--- config.mk ---
export PLATFORM = asap7
export DESIGN_NAME = mem_req_responder
export DESIGN_NICKNAME = d
export VERILOG_FILES = /design/src/rtl/mem_req_responder.sv
export SDC_FILE = /design/constraint.sdc
export NUM_CORES = 1
export LEC_CHECK = 0
export BUFFER_PORTS_ARGS = -buffer_cell BUFx2_ASAP7_75t_R
export CAP_MARGIN = 10
export CELL_PAD_IN_SITES_DETAIL_PLACEMENT = 0
export CELL_PAD_IN_SITES_GLOBAL_PLACEMENT = 2
export CORE_MARGIN = 2.5
export CORE_UTILIZATION = 25
export CORNER = WC
export DETAILED_ROUTE_END_ITERATION = 7
export PLACE_DENSITY = 0.78
export SYNTH_ARGS = -nofsm -noshare
export SYNTH_HDL_FRONTEND = slang
export SYNTH_SLANG_ARGS = --single-unit
--- constraint.sdc ---
# times in ps, capacitances in fF
create_clock -name CLK -period 630 [get_ports CLK]
set_clock_uncertainty 20 [all_clocks]
set_input_delay 94.5 -clock CLK [delete_from_list [all_inputs] [get_ports CLK]]
set_output_delay 94.5 -clock CLK [all_outputs]
set_load 2 [all_outputs]
--- src/rtl/mem_req_responder.sv ---
`default_nettype none
// ============================================================================
//  Module   : mem_req_responder
//  Purpose  : Responder for the CPU instruction/data request handshake.
//             Arbitrates the I and D requesters onto one single-ported RAM
//             (data has priority), waits for ram_rdy, captures load data and
//             returns exactly one registered hit pulse per completed access.
//  Revision : 1.0  initial release
// ----------------------------------------------------------------------------
//  Ports
//    CLK       in   1   clock, rising edge
//    nRST      in   1   asynchronous active-low reset
//    iREN      in   1   instruction read request (level, held until ihit)
//    iaddr     in   AW  instruction byte address
//    dREN      in   1   data read request (level, held until dhit)
//    dWEN      in   1   data write request (level, held until dhit)
//    daddr     in   AW  data byte address
//    dstore    in   DW  data write value
//    ihit      out  1   one-cycle pulse, instruction access complete
//    dhit      out  1   one-cycle pulse, data access complete
//    iload     out  DW  instruction word, held until next I completion
//    dload     out  DW  data read word, held until next D read completion
//    ramREN    out  1   RAM read enable   (registered)
//    ramWEN    out  1   RAM write enable  (registered)
//    ramaddr   out  AW  RAM address       (registered)
//    ramstore  out  DW  RAM write data    (registered)
//    ramload   in   DW  RAM read data, valid with ram_rdy
//    ram_rdy   in   1   RAM access completes this cycle
//    err       out  1   sticky timeout-abort flag, cleared only by reset
// ============================================================================
module mem_req_responder #(
  parameter int unsigned AW      = 32,
  parameter int unsigned DW      = 32,
  parameter int unsigned TIMEOUT = 255
) (
  input  logic          CLK,
  input  logic          nRST,
  input  logic          iREN,
  input  logic [AW-1:0] iaddr,
  input  logic          dREN,
  input  logic          dWEN,
  input  logic [AW-1:0] daddr,
  input  logic [DW-1:0] dstore,
  output logic          ihit,
  output logic          dhit,
  output logic [DW-1:0] iload,
  output logic [DW-1:0] dload,
  output logic          ramREN,
  output logic          ramWEN,
  output logic [AW-1:0] ramaddr,
  output logic [DW-1:0] ramstore,
  input  logic [DW-1:0] ramload,
  input  logic          ram_rdy,
  output logic          err
);

  // Wait counter only needs to reach TIMEOUT-1; keep at least one bit so a
  // disabled timeout (TIMEOUT=0) still elaborates cleanly.
  localparam int unsigned   CW      = (TIMEOUT < 2) ? 1 : $clog2(TIMEOUT + 1);
  localparam logic          TO_EN   = (TIMEOUT != 0);
  localparam logic [CW-1:0] TO_LAST = CW'((TIMEOUT > 0) ? (TIMEOUT - 1) : 0);

  typedef enum logic [1:0] {
    S_IDLE = 2'd0,
    S_DACC = 2'd1,
    S_IACC = 2'd2,
    S_RESP = 2'd3
  } state_t;

  state_t          state_q,    state_d;
  logic            ihit_q,     ihit_d;
  logic            dhit_q,     dhit_d;
  logic [DW-1:0]   iload_q,    iload_d;
  logic [DW-1:0]   dload_q,    dload_d;
  logic            ramren_q,   ramren_d;
  logic            ramwen_q,   ramwen_d;
  logic [AW-1:0]   ramaddr_q,  ramaddr_d;
  logic [DW-1:0]   ramstore_q, ramstore_d;
  logic [CW-1:0]   cnt_q,      cnt_d;
  logic            err_q,      err_d;

  logic            dreq;
  logic            owner_req;
  logic            timeout_hit;

  assign dreq = dREN | dWEN;

  // The request that launched the in-flight access; dropping it aborts.
  assign owner_req = (state_q == S_DACC) ? dreq : iREN;

  // Counter holds the number of ram_rdy-less cycles already spent in the
  // access state, so this fires on the TIMEOUT-th waiting edge.
  assign timeout_hit = TO_EN && (cnt_q == TO_LAST);

  // --------------------------------------------------------------------------
  // Next-state and registered-output logic
  // --------------------------------------------------------------------------
  always_comb begin
    state_d    = state_q;
    ihit_d     = 1'b0;
    dhit_d     = 1'b0;
    iload_d    = iload_q;
    dload_d    = dload_q;
    ramren_d   = ramren_q;
    ramwen_d   = ramwen_q;
    ramaddr_d  = ramaddr_q;
    ramstore_d = ramstore_q;
    cnt_d      = cnt_q;
    err_d      = err_q;

    case (state_q)
      S_IDLE: begin
        if (dreq) begin
          // Data beats instruction; a simultaneous read+write is a write.
          state_d    = S_DACC;
          ramaddr_d  = daddr;
          ramstore_d = dstore;
          ramwen_d   = dWEN;
          ramren_d   = dREN & ~dWEN;
          cnt_d      = '0;
        end else if (iREN) begin
          state_d    = S_IACC;
          ramaddr_d  = iaddr;
          ramren_d   = 1'b1;
          ramwen_d   = 1'b0;
          cnt_d      = '0;
        end
      end

      S_DACC, S_IACC: begin
        if (!owner_req) begin
          // Requester withdrew: drop the access silently.
          state_d  = S_IDLE;
          ramren_d = 1'b0;
          ramwen_d = 1'b0;
        end else if (ram_rdy) begin
          // Completion takes precedence over a coincident timeout.
          state_d  = S_RESP;
          ramren_d = 1'b0;
          ramwen_d = 1'b0;
          if (state_q == S_DACC) begin
            dhit_d = 1'b1;
            if (ramren_q) begin
              dload_d = ramload;
            end
          end else begin
            ihit_d  = 1'b1;
            iload_d = ramload;
          end
        end else if (timeout_hit) begin
          state_d  = S_IDLE;
          ramren_d = 1'b0;
          ramwen_d = 1'b0;
          err_d    = 1'b1;
        end else if (TO_EN) begin
          cnt_d = cnt_q + 1'b1;
        end
      end

      // Hit is visible during this state; requests still asserted here
      // belong to the access just completed and are deliberately ignored.
      S_RESP: begin
        state_d = S_IDLE;
      end

      default: begin
        state_d  = S_IDLE;
        ramren_d = 1'b0;
        ramwen_d = 1'b0;
      end
    endcase
  end

  // --------------------------------------------------------------------------
  // State and output registers
  // --------------------------------------------------------------------------
  always_ff @(posedge CLK or negedge nRST) begin
    if (!nRST) begin
      state_q    <= S_IDLE;
      ihit_q     <= 1'b0;
      dhit_q     <= 1'b0;
      iload_q    <= '0;
      dload_q    <= '0;
      ramren_q   <= 1'b0;
      ramwen_q   <= 1'b0;
      ramaddr_q  <= '0;
      ramstore_q <= '0;
      cnt_q      <= '0;
      err_q      <= 1'b0;
    end else begin
      state_q    <= state_d;
      ihit_q     <= ihit_d;
      dhit_q     <= dhit_d;
      iload_q    <= iload_d;
      dload_q    <= dload_d;
      ramren_q   <= ramren_d;
      ramwen_q   <= ramwen_d;
      ramaddr_q  <= ramaddr_d;
      ramstore_q <= ramstore_d;
      cnt_q      <= cnt_d;
      err_q      <= err_d;
    end
  end

  assign ihit     = ihit_q;
  assign dhit     = dhit_q;
  assign iload    = iload_q;
  assign dload    = dload_q;
  assign ramREN   = ramren_q;
  assign ramWEN   = ramwen_q;
  assign ramaddr  = ramaddr_q;
  assign ramstore = ramstore_q;
  assign err      = err_q;

endmodule
`default_nettype wire
==> results of run 1 <==
[cells in the final DEF, fill, tap and decap left out, types with 8 or more instances in the layout]
master	Yosys	layout
AND2x2	70	70
AND3x1	8	8
BUFx2	30	409
NOR2x1	99	99
TIEHIx1	1	143
BUFx10	0	19
INVx1	143	143
DFFASRHQNx1	143	143
OA21x2	36	36
AO21x1	103	103
OR3x1	40	40
[per-stage QoR]
step	utilization [%]	instances	setup WS, ps
final	36.6	1422	112
after global routing	36.6	1422	96.8
after CTS	36.2	1398	129
after detailed placement	32.7	1249	126
after global placement	32.7	1249	133
after floorplan	-	863	171
[state kept, by name, summed over array words and instances, names as in the netlist]
name / flops
cnt_q: 8
dhit: 1
dload: 32
err: 1
ihit: 1
iload: 32
ramREN: 1
ramWEN: 1
ramaddr: 32
ramstore: 32
state_q: 2
[logic make-up after synthesis]
logic type             share of synthesized area [%]
XOR/XNOR                                       0.321
flip-flops                                      54.2
buffers and inverters                           9.31
AND/OR/NAND/NOR                                 21.1
other                                         0.0438
AO/OA/AOI/OAI                                   15.0
[layout make-up]
class / instances / area share (%)
Sequential cell: 143 / 37.7
Timing Repair Buffer: 420 / 21.6
Inverter: 144 / 4.40
Clock buffer: 21 / 2.89
Tap cell: 146 / 2.96
Clock inverter: 11 / 0.791
Tie cell: 143 / 4.35
Multi-Input combinational cell: 394 / 25.3
[cells in the mapped netlist (2+ instances only)]
cell,instances,area (sq um)
OR3x1,40,3.50
AND2x2,70,6.12
OR4x1,4,0.408
NAND2x1,4,0.350
AND3x1,8,0.700
NOR2x1,99,8.66
BUFx3,9,0.787
OA211x2,2,0.233
INVx1,143,6.25
OAI21x1,4,0.467
BUFx2,30,2.19
OA21x2,36,3.67
AO21x1,103,9.01
DFFASRHQNx1,143,54.2
OAI22x1,6,0.875
OR2x2,2,0.175
AND4x1,4,0.408
OR5x1,3,0.350
[worst max-delay path by stage]
stage                                 from  depth (start not counted)                     to  slack, ps
floorplan             cnt_q[5]$_DFFE_PN0P_                          6   cnt_q[1]$_DFFE_PN0P_        171
global placement                      dWEN                          5  dload[16]$_DFFE_PN0P_        133
detailed placement                    dWEN                          6   dload[1]$_DFFE_PN0P_        126
CTS                 state_q[0]$_DFFE_PN0P_                          5   dload[1]$_DFFE_PN0P_        129
global route        state_q[0]$_DFFE_PN0P_                          5  dload[17]$_DFFE_PN0P_         97
finish              state_q[0]$_DFFE_PN0P_                          5  dload[21]$_DFFE_PN0P_        112
[per-layer routing]
| layer | global-route usage [%] | routed length [um] | vias to the layer above |
|---|---|---|---|
| M1 | - | - | 3176 |
| M5 | 3.08 | 256 | 0 |
| M4 | 3.70 | 409 | 153 |
| M7 | 0 | 0 | - |
| M2 | 11.6 | 1070 | 4290 |
| M3 | 10.1 | 1250 | 489 |
| M6 | 0 | 0 | 0 |
[critical path, cell delays in order, from the launching register on]
cell,delay [ps]
DFFASRHQNx1,143
INVx3,45
AND4x1,65
AND2x4,114
NOR2x1,46
AO21x1,41
[power by group]
| group | internal (mW) | switching (mW) | total [mW] | leakage (nW) |
|---|---|---|---|---|
| Clock | 0.114 | 0.0875 | 0.201 | 100 |
| Sequential | 0.361 | 0.0650 | 0.427 | 345 |
| Combinational | 0.278 | 0.283 | 0.562 | 915 |
==> results.json, run 1 <==
{
  "clock-sinks": 143,
  "r2r_cells": 5,
  "clockBufferDepth": 2,
  "antenna_cells": 0,
  "clock_latency_ps": 126,
  "gp_congestion": 0.535,
  "reg2reg_slack_ps": 112,
  "async_flop_share_pct": 100,
  "endpoint_kind": "register",
  "reg2reg_to": "dload[21]$_DFFE_PN0P_",
  "crit_arrival_ps": 613,
  "synth-seq-cells": 143,
  "seq_area_frac_synth_pct": 54.2,
  "final_nets": 1397,
  "drc": 0,
  "overflow": 0,
  "syn_area_sq_um": 99.9,
  "holdPathStages": 4,
  "timing_hold_violations_final": 0,
  "nFillCells": 1997,
  "cp_max_fo": 63,
  "worstSetupPathType": "register to register",
  "p_per_area_mw_per_mm2": 8270,
  "grt_pass1_wl_um": 4430,
  "tns_ps": 0,
  "die_w_um": 25.0,
  "hold_buffers": 117,
  "p_leak_nw": 1360,
  "hold_path_class": "input port to register",
  "row_count": 73,
  "core_area_sq_um": 393,
  "ant_nets": 0,
  "hold_ws_ps": 8.27,
  "avgViaCountPerCell": 5.70,
  "drv_cap": 0,
  "regArea_sq_um": 54.2,
  "status": "complete, no violations",
  "rsz0062_at_grt": "no",
  "clk_pin_slew_ps": 24,
  "dr.first_iter.drc_count": 114,
  "drt_pass1_iterations": 4,
  "period_needed_ps": 518,
  "maxSlewViolCount": 0,
  "cts_root_buf": "BUFx4",
  "finalCritPeriodShare_pct": 82.2,
  "r2r-start": "state_q[0]$_DFFE_PN0P_",
  "setup_violations": 0,
  "numPortBuffers": 266,
  "synth-main-ff-cell": "DFFASRHQNx1",
  "htreeDepth": 4,
  "critPathLaunchType": "register",
  "syn-instance-count": 721,
  "yosys_warnings": 1,
  "post_drt_wl_per_cell_um": 2.10,
  "initial_core_util_pct": 25.4,
  "timing.fmax_ghz": 1.93,
  "die_y_um": 25.0,
  "syn_to_final_growth_pct": 43.9,
  "relSlewSlack_pct": 23.4,
  "max-vdd-ir-drop_uv": 1960,
  "fin_area_sq_um": 144,
  "dp_hpwl_um": 2260,
  "min_from": "dWEN",
  "yosysUniqueCellTypes": 29,
  "dpl_cell_area_sq_um": 128,
  "syn_area_per_cell_sq_um": 0.139,
  "wl_um": 2990,
  "cts_tree": "done",
  "grt_max_degree": 64,
  "die_area_sq_um": 625,
  "grt_pass1_vias": 7633,
  "postCtsSetupRepairBufs": 0,
  "worstMarginPinSlew_ps": 245,
  "vias": 8108,
  "min_to": "ramWEN$_DFFE_PN0P_",
  "final_layout_size_suffix_gt1_share_pct": 44.5,
  "ioPinCount": 267,
  "cts_buffers": 17,
  "cts_resized": 0,
  "grt.total_usage_pct": 5.72,
  "power_mw": 1.19,
  "critPathRequiredTime_ps": 725,
  "multi_input_area_sq_um": 36.4
}
Power figures use the tool's default switching activity.
==> run 2: changes to the inputs <==
==> constraint.sdc (replaced) <==
# times in ps, capacitances in fF
create_clock -name CLK -period 490 [get_ports CLK]
set_clock_uncertainty 20 [all_clocks]
set_input_delay 73.5 -clock CLK [delete_from_list [all_inputs] [get_ports CLK]]
set_output_delay 73.5 -clock CLK [all_outputs]
set_load 2 [all_outputs]
==> run 2 against run 1 <==
  * Final cell count increased by 2.3%
  * Power grew 31%
  * Sequential share of layout area fell by 0.81 points
==> results.json, run 2 (synthesis results as in run 1) <==
{
  "wl_m2_um": 1080,
  "post_drt_wl_per_cell_um": 2.10,
  "cts_tree": "done",
  "cts_buffers": 17,
  "maxSlewViolCount": 0,
  "period_needed_ps": 475,
  "critPathLaunchType": "register",
  "dp_slack_ps": 25.1,
  "worstMarginPinSlew_ps": 187,
  "fin_ws_ps": 15.4,
  "slowest_stage": "DFFASRHQNx1",
  "status": "complete, no violations",
  "crit_arrival_ps": 572,
  "die_w_um": 25.0,
  "rsz0062_at_grt": "no",
  "ant_nets": 0,
  "core_area_sq_um": 393,
  "overflow": 0,
  "htreeDepth": 4,
  "avgViaCountPerCell": 5.68,
  "numPortBuffers": 266,
  "drv_cap": 0,
  "dp_hpwl_um": 2280,
  "ioPinCount": 267,
  "critPathRequiredTime_ps": 587,
  "clockBufferDepth": 2,
  "row_count": 73,
  "antenna_cells": 0,
  "fin_area_sq_um": 147,
  "wl_um": 3050,
  "max-vdd-ir-drop_uv": 2540,
  "final_cell_mix": "BUFx2, INVx1, DFFASRHQNx1, TIEHIx1, AO21x1",
  "drt_pass1_iterations": 4,
  "critPathMaxStageDelay_ps": 106,
  "timing_hold_violations_final": 0,
  "grt_pass1_wl_um": 4510,
  "drc": 0,
  "gp_congestion": 0.536,
  "grt_max_degree": 61,
  "cts_root_buf": "BUFx4",
  "timing.fmax_ghz": 2.11,
  "hold_path_class": "input port to async pin",
  "wl_m3_um": 1260,
  "hold_buffers": 141,
  "dr.first_iter.drc_count": 173,
  "final_common_cell": "BUFx2",
  "endpoint_kind": "register",
  "tns_ps": 0,
  "grt_pass1_vias": 7757,
  "crit_chain": "OR4x1, OR5x1, NAND3x1, OA31x2, OAI22x1, BUFx2",
  "cp_max_fo": 5,
  "clk_pin_slew_ps": 25,
  "worstSetupPathType": "register to register",
  "initial_core_util_pct": 25.4,
  "finalCritPeriodShare_pct": 96.9,
  "grt.total_usage_pct": 5.80,
  "clock-sinks": 143,
  "setup_violations": 0,
  "die_y_um": 25.0,
  "clock_latency_ps": 128,
  "route.m4.wl_um": 442,
  "final_nets": 1430,
  "p_leak_nw": 1410,
  "relSlewSlack_pct": 41.6,
  "dpl_cell_area_sq_um": 129,
  "syn_to_final_growth_pct": 47.1,
  "vias": 8261,
  "postCtsSetupRepairBufs": 0,
  "die_area_sq_um": 625,
  "hold_ws_ps": 5.64,
  "p_per_area_mw_per_mm2": 10600,
  "dp.cells": 1259,
  "stdcell_count": 1455,
  "r2r_cells": 6,
  "final_layout_size_suffix_gt1_share_pct": 45.9
}
[run 2: cell count changes in the layout (fill, tap and decap cells not counted), sizes merged]
cell,previous run,this run
INV,154,153
CKINVDC,1,2
BUF,441,474
[run 2: where the power goes]
group / internal (mW) / switching (mW)
registers: 0.464 / 0.0793
logic: 0.367 / 0.372
clock network: 0.150 / 0.121
[run 2: metrics by stage]
| step | utilization, % | total power [mW] |
|---|---|---|
| finish | 37.4 | 1.55 |
| global route | 37.4 | 1.63 |
| CTS | 37.0 | 1.57 |
| detailed placement | 32.9 | 1.28 |
| global placement | 32.9 | 1.28 |
| floorplan | - | 1.04 |
[run 2: final timing paths]
kind | startpoint | end | slack [ps]
worst max-delay path | cnt_q[6]$_DFFE_PN0P_ | ramREN$_DFFE_PN0P_ | 15
worst min-delay path | nRST | ramaddr[26]$_DFFE_PN0P_ | 6
worst max register to register | cnt_q[6]$_DFFE_PN0P_ | ramREN$_DFFE_PN0P_ | 15
worst min register to register | ramWEN$_DFFE_PN0P_ | ramWEN$_DFFE_PN0P_ | 66
max in group asynchronous | nRST | ramstore[30]$_DFFE_PN0P_ | 357
min in group CLK | dstore[7] | ramstore[7]$_DFFE_PN0P_ | 9
[run 2: critical path: cells and delay by family, from the launching register on]
family	cells	cell delay (ps)
compound gates	2	77
flops	1	106
simple gates	3	227
buf+inv	1	33
[run 2: area by class of cell]
cell class | instances | area, sq um
clock buffer | 21 | 4.16
clock inverter | 11 | 1.57
fill | 1987 | 246
inverter | 144 | 6.33
multi-input combinational | 394 | 36.4
sequential | 143 | 54.2
tap | 146 | 4.26
tie | 143 | 6.25
timing repair buffer | 453 | 33.9
[run 2: layer usage]
layer	vias up	global-route usage (%)	part of all wire, %
M7	-	0	0
M6	0	0	0
M5	0	3.04	8.8
M4	166	4.14	14
M3	476	10.0	41
M2	4377	11.7	35
M1	3242	-	-
